<file path="src/rtl/md_pkg.sv">
// md_pkg: op codes, state encoding and op-class helpers for the E-stage mult/div sequencer.
package md_pkg;
    localparam logic [3:0] MD_MULT  = 4'd0;
    localparam logic [3:0] MD_MULTU = 4'd1;
    localparam logic [3:0] MD_DIV   = 4'd2;
    localparam logic [3:0] MD_DIVU  = 4'd3;
    localparam logic [3:0] MD_MTHI  = 4'd4;
    localparam logic [3:0] MD_MTLO  = 4'd5;
    localparam logic [3:0] MD_NONE  = 4'hF;

    typedef enum logic {ST_IDLE, ST_RUN} md_state_t;

    function automatic logic is_mul(input logic [3:0] op);
        return op == MD_MULT || op == MD_MULTU;
    endfunction

    function automatic logic is_div(input logic [3:0] op);
        return op == MD_DIV || op == MD_DIVU;
    endfunction

    function automatic logic is_mt(input logic [3:0] op);
        return op == MD_MTHI || op == MD_MTLO;
    endfunction
endpackage

</file>
<file path="src/rtl/md_sched_if.sv">
// md_sched_if: E/D-stage request side and mult/div unit control side of the sequencer.
interface md_sched_if;
    logic        e_md_valid;
    logic [3:0]  e_md_op;
    logic        int_req;
    logic        d_md_use;
    logic        md_start;
    logic [3:0]  md_op;
    logic        md_busy;
    logic        stall;
    logic        done;
    logic        proto_err;
    logic [15:0] stall_cnt;

    modport master (
        output e_md_valid, e_md_op, int_req, d_md_use,
        input  md_start, md_op, md_busy, stall, done, proto_err, stall_cnt
    );

    modport slave (
        input  e_md_valid, e_md_op, int_req, d_md_use,
        output md_start, md_op, md_busy, stall, done, proto_err, stall_cnt
    );
endinterface

</file>
<file path="src/rtl/md_lat_counter.sv">
// md_lat_counter: loadable 5-bit latency down-counter flagging the final busy cycle.
module md_lat_counter (
    input  logic       clk,
    input  logic       reset,
    input  logic       i_load,
    input  logic [4:0] i_load_val,
    input  logic       i_en,
    output logic       o_last
);
    logic [4:0] r_cnt;

    always_ff @(posedge clk) begin
        if (reset)
            r_cnt <= 5'd0;
        else if (i_load)
            r_cnt <= i_load_val;
        else if (i_en && r_cnt != 5'd0)
            r_cnt <= r_cnt - 5'd1;
    end

    assign o_last = r_cnt == 5'd1;
endmodule

</file>
<file path="src/rtl/md_sched.sv">
// md_sched: issues mult/div/mt ops to the unit, tracks latency, and raises HI/LO hazard stalls.
module md_sched
    import md_pkg::*;
#(
    parameter int MULT_LAT = 5,
    parameter int DIV_LAT  = 10
) (
    input  logic      clk,
    input  logic      reset,
    md_sched_if.slave bus
);
    md_state_t   r_state;
    logic        r_done;
    logic        r_proto_err;
    logic [15:0] r_stall_cnt;
    logic        w_legal;
    logic        w_accept;
    logic        w_load;
    logic        w_last;
    logic        w_run;
    logic        w_stall;
    logic [4:0]  w_load_val;

    assign w_run      = r_state == ST_RUN;
    assign w_legal    = is_mul(bus.e_md_op) | is_div(bus.e_md_op) | is_mt(bus.e_md_op);
    // A pending interrupt flushes the E-stage instruction, so it must not issue.
    assign w_accept   = bus.e_md_valid & ~bus.int_req & ~w_run & w_legal;
    assign w_load     = w_accept & (is_mul(bus.e_md_op) | is_div(bus.e_md_op));
    assign w_load_val = is_div(bus.e_md_op) ? 5'(DIV_LAT) : 5'(MULT_LAT);
    assign w_stall    = bus.d_md_use & (w_run | w_accept);

    md_lat_counter u_cnt (
        .clk       (clk),
        .reset     (reset),
        .i_load    (w_load),
        .i_load_val(w_load_val),
        .i_en      (w_run),
        .o_last    (w_last)
    );

    always_ff @(posedge clk) begin
        if (reset) begin
            r_state     <= ST_IDLE;
            r_done      <= 1'b0;
            r_proto_err <= 1'b0;
            r_stall_cnt <= 16'd0;
        end else begin
            r_state     <= w_load ? ST_RUN : (w_run && w_last) ? ST_IDLE : r_state;
            r_done      <= w_run && w_last;
            r_proto_err <= r_proto_err | (bus.e_md_valid & (w_run | ~w_legal));
            r_stall_cnt <= r_stall_cnt + {15'd0, w_stall & ~&r_stall_cnt};
        end
    end

    assign bus.md_start  = w_accept;
    assign bus.md_op     = w_accept ? bus.e_md_op : MD_NONE;
    assign bus.md_busy   = w_run;
    assign bus.stall     = w_stall;
    assign bus.done      = r_done;
    assign bus.proto_err = r_proto_err;
    assign bus.stall_cnt = r_stall_cnt;
endmodule
</file>
<file path="src/flat_wrapper.sv">
// flat-port wrapper written by rule: the top's interface ports become plain ports
module md_sched_flat import md_pkg::*;
#(
    parameter int MULT_LAT = 5,
    parameter int DIV_LAT  = 10
)
  (clk, reset, bus_e_md_valid, bus_e_md_op, bus_int_req, bus_d_md_use, bus_md_start, bus_md_op, bus_md_busy, bus_stall, bus_done, bus_proto_err, bus_stall_cnt);
  md_sched_if bus_i ();
  input  logic clk;
  input  logic reset;
  input wire logic [$bits(bus_i.e_md_valid)-1:0] bus_e_md_valid;
  input wire logic [$bits(bus_i.e_md_op)-1:0] bus_e_md_op;
  input wire logic [$bits(bus_i.int_req)-1:0] bus_int_req;
  input wire logic [$bits(bus_i.d_md_use)-1:0] bus_d_md_use;
  output wire logic [$bits(bus_i.md_start)-1:0] bus_md_start;
  output wire logic [$bits(bus_i.md_op)-1:0] bus_md_op;
  output wire logic [$bits(bus_i.md_busy)-1:0] bus_md_busy;
  output wire logic [$bits(bus_i.stall)-1:0] bus_stall;
  output wire logic [$bits(bus_i.done)-1:0] bus_done;
  output wire logic [$bits(bus_i.proto_err)-1:0] bus_proto_err;
  output wire logic [$bits(bus_i.stall_cnt)-1:0] bus_stall_cnt;
  assign bus_i.e_md_valid = bus_e_md_valid;
  assign bus_i.e_md_op = bus_e_md_op;
  assign bus_i.int_req = bus_int_req;
  assign bus_i.d_md_use = bus_d_md_use;
  assign bus_md_start = bus_i.md_start;
  assign bus_md_op = bus_i.md_op;
  assign bus_md_busy = bus_i.md_busy;
  assign bus_stall = bus_i.stall;
  assign bus_done = bus_i.done;
  assign bus_proto_err = bus_i.proto_err;
  assign bus_stall_cnt = bus_i.stall_cnt;
  md_sched #(.MULT_LAT(MULT_LAT), .DIV_LAT(DIV_LAT)) u_core (.clk(clk), .reset(reset), .bus(bus_i));
endmodule
</file>
<file path="config.mk">
export PLATFORM = asap7
export DESIGN_NAME = md_sched_flat
export DESIGN_NICKNAME = d
export VERILOG_FILES = /design/src/rtl/md_pkg.sv /design/src/rtl/md_sched_if.sv /design/src/rtl/md_lat_counter.sv /design/src/rtl/md_sched.sv /design/src/flat_wrapper.sv
export SDC_FILE = /design/constraint.sdc
export NUM_CORES = 1
export LEC_CHECK = 0
export ABC_CLOCK_PERIOD_IN_PS = 410
export BUFFER_PORTS_ARGS = -buffer_cell BUFx4_ASAP7_75t_R
export CAP_MARGIN = 20
export CORE_MARGIN = 1.2
export CORE_UTILIZATION = 40
export CORNER = TC
export DETAILED_ROUTE_END_ITERATION = 7
export GPL_TIMING_DRIVEN = 0
export PLACE_DENSITY_LB_ADDON = 0.05
export SETUP_SLACK_MARGIN = 20.0
export SYNTH_ARGS = -nofsm -noshare
export SYNTH_HDL_FRONTEND = slang
export SYNTH_SLANG_ARGS = --single-unit
</file>
<file path="constraint.sdc">
# times in ps, capacitances in fF
create_clock -name clk -period 410 [get_ports clk]
set_input_delay 0 -clock clk [delete_from_list [all_inputs] [get_ports clk]]
set_output_delay 0 -clock clk [all_outputs]
set_load 1 [all_outputs]
</file>
Word level (Yosys, flattened, before mapping) --
Index checks and enable logic that the tools add are counted.
Storage, ports and cells: flip-flop bits (word level) 24, input bits 9, logic and storage cells 45
Cells by class: $add $sub $neg 2, eq/ne operators 6, multiplexer cells 6, bitwise logic cells 15, reduce and logical (&&, ||, !) cells 11
Operators by type and width (number):
- adder 16 x 1 -> 16 bit | 1
- AND reduction 16 bit | 1
- 2-to-1 mux 5 bit | 2
- == test 4 x 2 -> 1 bit (second input constant) | 2
- == test 4 x 3 -> 1 bit (second input constant) | 2
- 2-to-1 mux 4 bit | 2
- AND 1 bit | 7
- == test 5 x 1 -> 1 bit (second input constant) | 1
- bitwise OR 1 bit | 5
- nonzero test 5 bit | 1
- subtractor 5 x 1 -> 5 bit (second input constant) | 1
- == test 4 x 1 -> 1 bit (second input constant) | 1
- logical NOT 4 bit | 1
- nonzero test 2 bit | 2
- logical OR 1 bit | 3
- inverter 1 bit | 3
- logical AND 1 bit | 2
- 2-to-1 mux 1 bit | 2
- logical NOT 1 bit | 1

Longest topological paths before layout --
Gate-level depths: netlist of the first run.
depth in word-level cells 9, gate-level depth with buffers 7, mapped depth without buffers 6

Hierarchy --
A second synthesis of the first run with hierarchy kept.
Unflattened totals: cells, all modules 182, area total of the unflattened synthesis 20.922 um^2
Modules (own cells, without submodules):
- md_sched | instances 1, cells each 141, area each 16.111 um^2
- md_lat_counter | instances 1, cells each 41, area each 4.811 um^2

Least setup slack after synthesis of the first run --
OpenSTA, ideal clock, no wires.
path type register -> register, start point register u_core.r_stall_cnt[5], in the netlist u_core.bus.stall_cnt[5], end point register u_core.r_stall_cnt[3], in the netlist u_core.bus.stall_cnt[3], data arrival time 268.1 ps, required time 403.2 ps, setup slack 135.1 ps, cell stages (with the launch flop) 7, path buffers 1, period minus slack after synthesis 274.9 ps, cells stage by stage DFFHQNx1 -> OR4x2 -> OR4x1 -> OA211x2 -> BUFx6f -> AO21x1 -> OA211x2
Between the ends: cells in the longest elaborated chain, start to end 4
Ends and longest elaborated chain:
- start: declaration | RTL line md_sched.sv:15 | logic [15:0] r_stall_cnt;
- start signal: assignment | RTL line md_sched.sv:51 | r_stall_cnt <= r_stall_cnt + {15'd0, w_stall & ~&r_stall_cnt};
- AND reduction 16 bit | RTL line md_sched.sv:51
- logical NOT 1 bit | RTL line md_sched.sv:51
- AND 1 bit | RTL line md_sched.sv:51
- adder 16 x 1 -> 16 bit | RTL line md_sched.sv:51
Every way passes these cells. A chain may end at the register's enable or synchronous reset.

Final worst setup path of the first run --
Same ends and word-level chain as after synthesis.

==> results of run 1 <==
## timing repair
item | CTS | global route
hold endpoints to repair | 9 | 0
setup buffers | 0 | 0
endpoints found under the setup margin | 0 | 0
hold buffers | 5 | 0
## stage by stage
step	power (mW)	worst slack [ps]	utilization	hold WS (ps)
CTS	0.112	121	0.528	0.271
detailed placement	0.0860	123	0.516	25.7
floorplan	0.0808	135	-	15.9
finish	0.112	119	0.528	-0.767
global placement	0.0859	124	0.516	25.2
global route	0.115	112	0.528	2.47
## cell families after synthesis
family	share of synthesized area
DFF	0.362
buffers and inverters	0.102
AOI/OAI and AO/OA	0.246
and+or+nand+nor	0.274
xor gates and xnor gates	0.0166
## registers in the layout, summed over array words and instances, names as in the netlist
name                  cells
u_core.bus.proto_err      1
u_core.bus.done           1
u_core.bus.stall_cnt     16
u_core.u_cnt.r_cnt        5
u_core.bus.md_busy        1
## cell type report
| type | count | area share |
|---|---|---|
| multi-input combinational | 98 | 0.420 |
| sequential | 24 | 0.284 |
| timing repair buffer | 37 | 0.147 |
| tap | 50 | 0.0591 |
| inverter | 32 | 0.0580 |
| buffer | 6 | 0.0225 |
| clock buffer | 3 | 0.00887 |
## synth_stat cells (3+ instances only)
master	number
INVx1	30
DFFHQNx1	24
AO21x1	11
OA211x2	9
OR3x1	9
OR4x1	9
NOR2x1	8
OA21x2	8
AND3x1	7
OR2x2	6
OAI21x1	5
BUFx2	4
AND2x2	3
AND4x1	3
## layer usage
metal / wire (um) / up-vias / track usage
M4: 39 / 14 / 0.0275
M1: - / 636 / -
M5: 8 / 0 / 0.0160
M7: 0 / - / 0
M6: 0 / 0 / 0
M2: 167 / 841 / 0.124
M3: 187 / 82 / 0.111
## worst min path at each step
stage	from	end	slack [ps]	cells past startpoint
after global routing	bus_e_md_op[2]	u_core.bus.md_busy$_SDFFE_PP0P_	2	3
after CTS	reset	u_core.bus.stall_cnt[12]$_SDFF_PP0_	0.3	4
after global placement	reset	u_core.bus.stall_cnt[15]$_SDFF_PP0_	25	2
after detailed placement	reset	u_core.bus.stall_cnt[15]$_SDFF_PP0_	26	2
final	reset	u_core.bus.stall_cnt[12]$_SDFF_PP0_	-0.8	4
after floorplan	bus_e_md_op[0]	bus_md_op[0]	16	1
## power breakdown
part | leakage, nW | internal, mW | switching [mW]
combinational | 19.6 | 0.00700 | 0.00576
sequential | 5.26 | 0.0697 | 0.000885
clock | 0.205 | 0.00770 | 0.0207
total | 25.1 | 0.0844 | 0.0273
## worst max-delay path, cell delays in order (launching register included)
cell and delay [ps]:
DFFHQNx1 74, OR4x2 61, OR4x1 41, OA211x2 39
BUFx6f 21, AO21x1 20, OA211x2 35
==> flow_summary.yaml, run 1 <==
cells_and_area:
  synthToLayoutAreaGrowth_pct: 27.4
  drive_gt1_frac: 0.400
  layout_commonest_cell: "BUFx4"
  fillers: 250
  final_cell_mix: "32 x BUFx4, 30 x INVx1, 24 x DFFHQNx1"
  multiInputGateArea_sq_um: 10.4
  fin_area_sq_um: 24.7
  finalNonFillerCells: 250
  nNetsFinal: 211
  regArea_sq_um: 7.00
  antenna_cells: 0
cts:
  cts.repair.resized: 0
  clkTransAtPathRegs_ps: 41
  numCtsBuffers: 3
  clock_path_buffers: 2
  cts_max_level: 1
  cts_tree: "built"
  clk_latency_ps: 50
  root_buffer: "BUFx2"
  clkSinkCount: 24
route:
  wirelength_um: 401
  final_antenna_net_count: 0
  drt_iter0_markers: 12
  vias_per_cell: 6.29
  route.detailed.drc: 0
  routedWlPerCell_um: 1.60
  vias: 1573
  dr.pass1.iters: 2
logic_synthesis:
  synth_top_area_share: 0.362
  ys_warn_count: 1
  syn_avg_cell_area_sq_um: 0.121
  yosysSeqAreaShare: 0.362
  yosysTopAreaCell: "DFFHQNx1"
  synthesis.area_sq_um: 19.3
  synth_cell_types: 29
  syn_inst: 160
  async_flop_share: 0
  synth_ff_type: "DFFHQNx1"
  ys_top_cells_by_area: "DFFHQNx1 36%, INVx1 6.8%, OA211x2 5.4%"
  syn-num-nets: 169
  ys_ff_latch: 24
power:
  power.leakage_nw: 25.1
  p_per_area_nw_per_um2: 4530
  peakVddDrop_mv: 1.13
timing:
  max_slew_margin: 0.792
  grt_setup_unrepaired: "no"
  fin_crit_sh: 0.709
  fin_worst_skew_ps: 4.85
  fmax_ghz: 3.44
  fin_hold_ws_ps: -0.767
  finalCriticalPeriod_ps: 291
  worst_pin_slew_ps: 66.7
  hold_violations: 2
  slew_viol_final: 0
  setup_viol: 0
  final.setup.tns_ps: 0
place:
  portBuffers: 32
  place_inst: 242
  place_area_sq_um: 24.1
  dp_hpwl_um: 311
  gp_congestion: 0.496
worst_setup_path:
  critPathRequiredTime_ps: 461
  r2r_cells: 6
  setup.worst_path.start: "u_core.bus.stall_cnt[5]$_SDFF_PP0_"
  regToRegSetupSlack_ps: 119
  critPathLaunchType: "flip-flop"
  cp.arrival_ps: 342
  crit_type: "flip-flop to flip-flop"
  crit_end: "u_core.bus.stall_cnt[3]$_SDFF_PP0_"
  path_max_fanout: 6
  setup.worst_path.end_class: "flip-flop"
  r2r_end: "u_core.bus.stall_cnt[3]$_SDFF_PP0_"
  r2r_start: "u_core.bus.stall_cnt[5]$_SDFF_PP0_"
global_route:
  track_usage: 0.0574
  grt_pass1_vias: 1470
  gr-total-overflow: 0
  grt_start_max_net_pins: 13
  grt_pass1_wl_um: 656
floorplanning:
  fp.dieW_um: 9.35
  core_area_sq_um: 46.7
  start_util: 0.415
  num_rows: 25
  die_h_um: 9.35
  die-area_sq_um: 87.5
  ios: 34
hold_path:
  hold_class: "input port to flip-flop"
flow_run:
  cap_viol_max_count: 0
outcome:
  status: "complete, but fails checks"
  violations: "hold timing"
(Power assumes the default switching activity.)
==> run 2: changes to the inputs <==
--- a/config.mk
+++ b/config.mk
@@ -5,7 +5,7 @@
 export SDC_FILE = /design/constraint.sdc
 export NUM_CORES = 1
 export LEC_CHECK = 0
-export ABC_CLOCK_PERIOD_IN_PS = 410
+export ABC_CLOCK_PERIOD_IN_PS = 270
 export BUFFER_PORTS_ARGS = -buffer_cell BUFx4_ASAP7_75t_R
 export CAP_MARGIN = 20
 export CORE_MARGIN = 1.2
==> constraint.sdc (replaced) <==
# times in ps, capacitances in fF
create_clock -name clk -period 270 [get_ports clk]
set_input_delay 0 -clock clk [delete_from_list [all_inputs] [get_ports clk]]
set_output_delay 0 -clock clk [all_outputs]
set_load 1 [all_outputs]
==> flow_summary.yaml, run 2 (synthesis gave the netlist of run 1 again) <==
global_route:
  track_usage: 0.0605
  grt_pass1_vias: 1563
  gr-total-overflow: 0
  grt_pass1_wl_um: 691
  grt_start_max_net_pins: 13
route:
  route.detailed.drc: 0
  drt_iter0_markers: 25
  wirelength_um: 420
  dr.pass1.iters: 4
  final_antenna_net_count: 0
  vias_per_cell: 5.99
  vias: 1617
  routedWlPerCell_um: 1.56
timing:
  max_slew_margin: 0.791
  fin_crit_sh: 1.04
  slew_viol_final: 0
  finalCriticalPeriod_ps: 280
  worst_pin_slew_ps: 66.8
  fin_ws_ps: -9.98
  fmax_ghz: 3.57
  grt_setup_unrepaired: "yes"
  setup_viol: 7
  hold_violations: 0
  fin_worst_skew_ps: 4.41
power:
  p_clk_frac: 0.251
  power.leakage_nw: 29.6
  combPwrFrac: 0.126
  power_frac_seq: 0.624
  switching_share: 0.245
  internal_power_uw: 130
  p_per_area_nw_per_um2: 6450
  fin_total_pwr_uw: 172
  peakVddDrop_mv: 1.71
  p_sw_uw: 42.1
worst_setup_path:
  r2r_start: "u_core.bus.stall_cnt[5]$_SDFF_PP0_"
  path_cells: "OR4x2 -> OR4x1 -> OA211x2 -> BUFx6f -> AO21x1 -> OA211x2"
  cp.arrival_ps: 330
  critPathSlowestCell: "DFFHQNx1"
  crit_path_frequent_cell: "OA211x2"
  crit_cells: 6
  path_max_fanout: 6
  critPathRequiredTime_ps: 320
  crit_type: "flip-flop to flip-flop"
  setup.worst_path.start: "u_core.bus.stall_cnt[5]$_SDFF_PP0_"
  r2r_cells: 6
  crit_buf_inv: 1
  setup.worst_path.end_class: "flip-flop"
  max_stage_delay_ps: 70
  critPathLaunchType: "flip-flop"
  cp_top_family: "simple AND/OR/NAND/NOR gates"
floorplanning:
  start_util: 0.415
  num_rows: 25
  ios: 34
  die_h_um: 9.35
  core_area_sq_um: 46.7
  fp.dieW_um: 9.35
  die-area_sq_um: 87.5
cts:
  clock_path_buffers: 2
  numCtsBuffers: 3
  root_buffer: "BUFx2"
  clk_latency_ps: 49
  cts_max_level: 1
  clkSinkCount: 24
  cts_tree: "built"
  clkTransAtPathRegs_ps: 40
place:
  gp_congestion: 0.495
  portBuffers: 32
  dp_hpwl_um: 308
  place_inst: 242
hold_path:
  min_path_cells: 4
  hp-start: "bus_e_md_op[1]"
  hold_class: "input port to flip-flop"
flow_run:
  cap_viol_max_count: 0
cells_and_area:
  finalNonFillerCells: 270
  largest_reg_flops: 16
  final_cell_mix: "29 x INVx1, 29 x BUFx4, 24 x DFFHQNx1"
  fin_util: 0.570
  drive_gt1_frac: 0.468
  antenna_cells: 0
  synthToLayoutAreaGrowth_pct: 37.5
  nNetsFinal: 231
outcome:
  status: "complete, but fails checks"
  violations: "setup timing"
run 2: cell count changes in the layout (fill, tap and decap cells not counted), sizes merged:
| cell | before | now |
|---|---|---|
| BUF | 46 | 66 |
run 2: path summary, 6_finish.rpt:
path / endpoint / slack, ps
max: u_core.bus.stall_cnt[3]$_SDFF_PP0_ / -10
min: u_core.u_cnt.r_cnt[1]$_SDFFE_PP0P_ / 5
max reg2reg: u_core.bus.stall_cnt[3]$_SDFF_PP0_ / -10
min reg2reg: u_core.bus.stall_cnt[15]$_SDFF_PP0_ / 56
run 2: layout make-up:
| cell class | instances | area [sq um] |
|---|---|---|
| Fill cell | 265 | 20.0 |
| Multi-Input combinational cell | 98 | 10.4 |
| Sequential cell | 24 | 7.00 |
| Timing Repair Buffer | 57 | 5.48 |
| Tap cell | 50 | 1.46 |
| Inverter | 32 | 1.44 |
| Buffer | 6 | 0.569 |
| Clock buffer | 3 | 0.219 |
run 2: power by group through the flow:
stage	Combinational (mW)	Clock [mW]	Sequential, mW
after floorplan	0.0107	0	0.112
after global placement	0.0183	0	0.112
after detailed placement	0.0185	0	0.112
after CTS	0.0210	0.0431	0.107
after global routing	0.0228	0.0462	0.107
final	0.0216	0.0430	0.107
run 2: what timing repair did:
item	4_1_cts	5_1_grt
hold buffers	5	0
endpoints found under the setup margin	21	18
hold endpoints to repair	9	0
resized for setup	2	6
setup buffers	11	9
pin swaps	7	6
run 2: worst reg2reg max path: cells and delay by family (launching register included):
family          cells  stage delay [ps]
compound gates      3               94
buf+inv             1               22
flops               1               70
simple gates        2               97
run 2: routing by layer:
| metal | wire length (um) | share of wire | vias up | GRT usage |
|---|---|---|---|---|
| M6 | 0 | 0 | 0 | 0 |
| M1 | - | - | 676 | - |
| M2 | 171 | 0.41 | 861 | 0.131 |
| M5 | 9 | 0.021 | 0 | 0.0165 |
| M3 | 199 | 0.47 | 66 | 0.117 |
| M7 | 0 | 0 | - | 0 |
| M4 | 39 | 0.093 | 14 | 0.0294 |
run 2: metrics by stage:
| stage | area [sq um] | setup TNS, ps | setup slack (ps) | hold slack [ps] |
|---|---|---|---|---|
| 2_1_floorplan | 19.3 | -6.14 | -3.18 | 15.9 |
| 3_3_place_gp | 24.1 | -64.7 | -14.6 | 25.2 |
| 3_5_place_dp | 24.1 | -64.2 | -15.1 | 26.4 |
| 4_1_cts | 25.7 | -89.4 | -16.1 | 5.22 |
| 5_1_grt | 26.6 | -114 | -19.1 | 4.32 |
| 6_report | 26.6 | -41.5 | -9.98 | 5.45 |
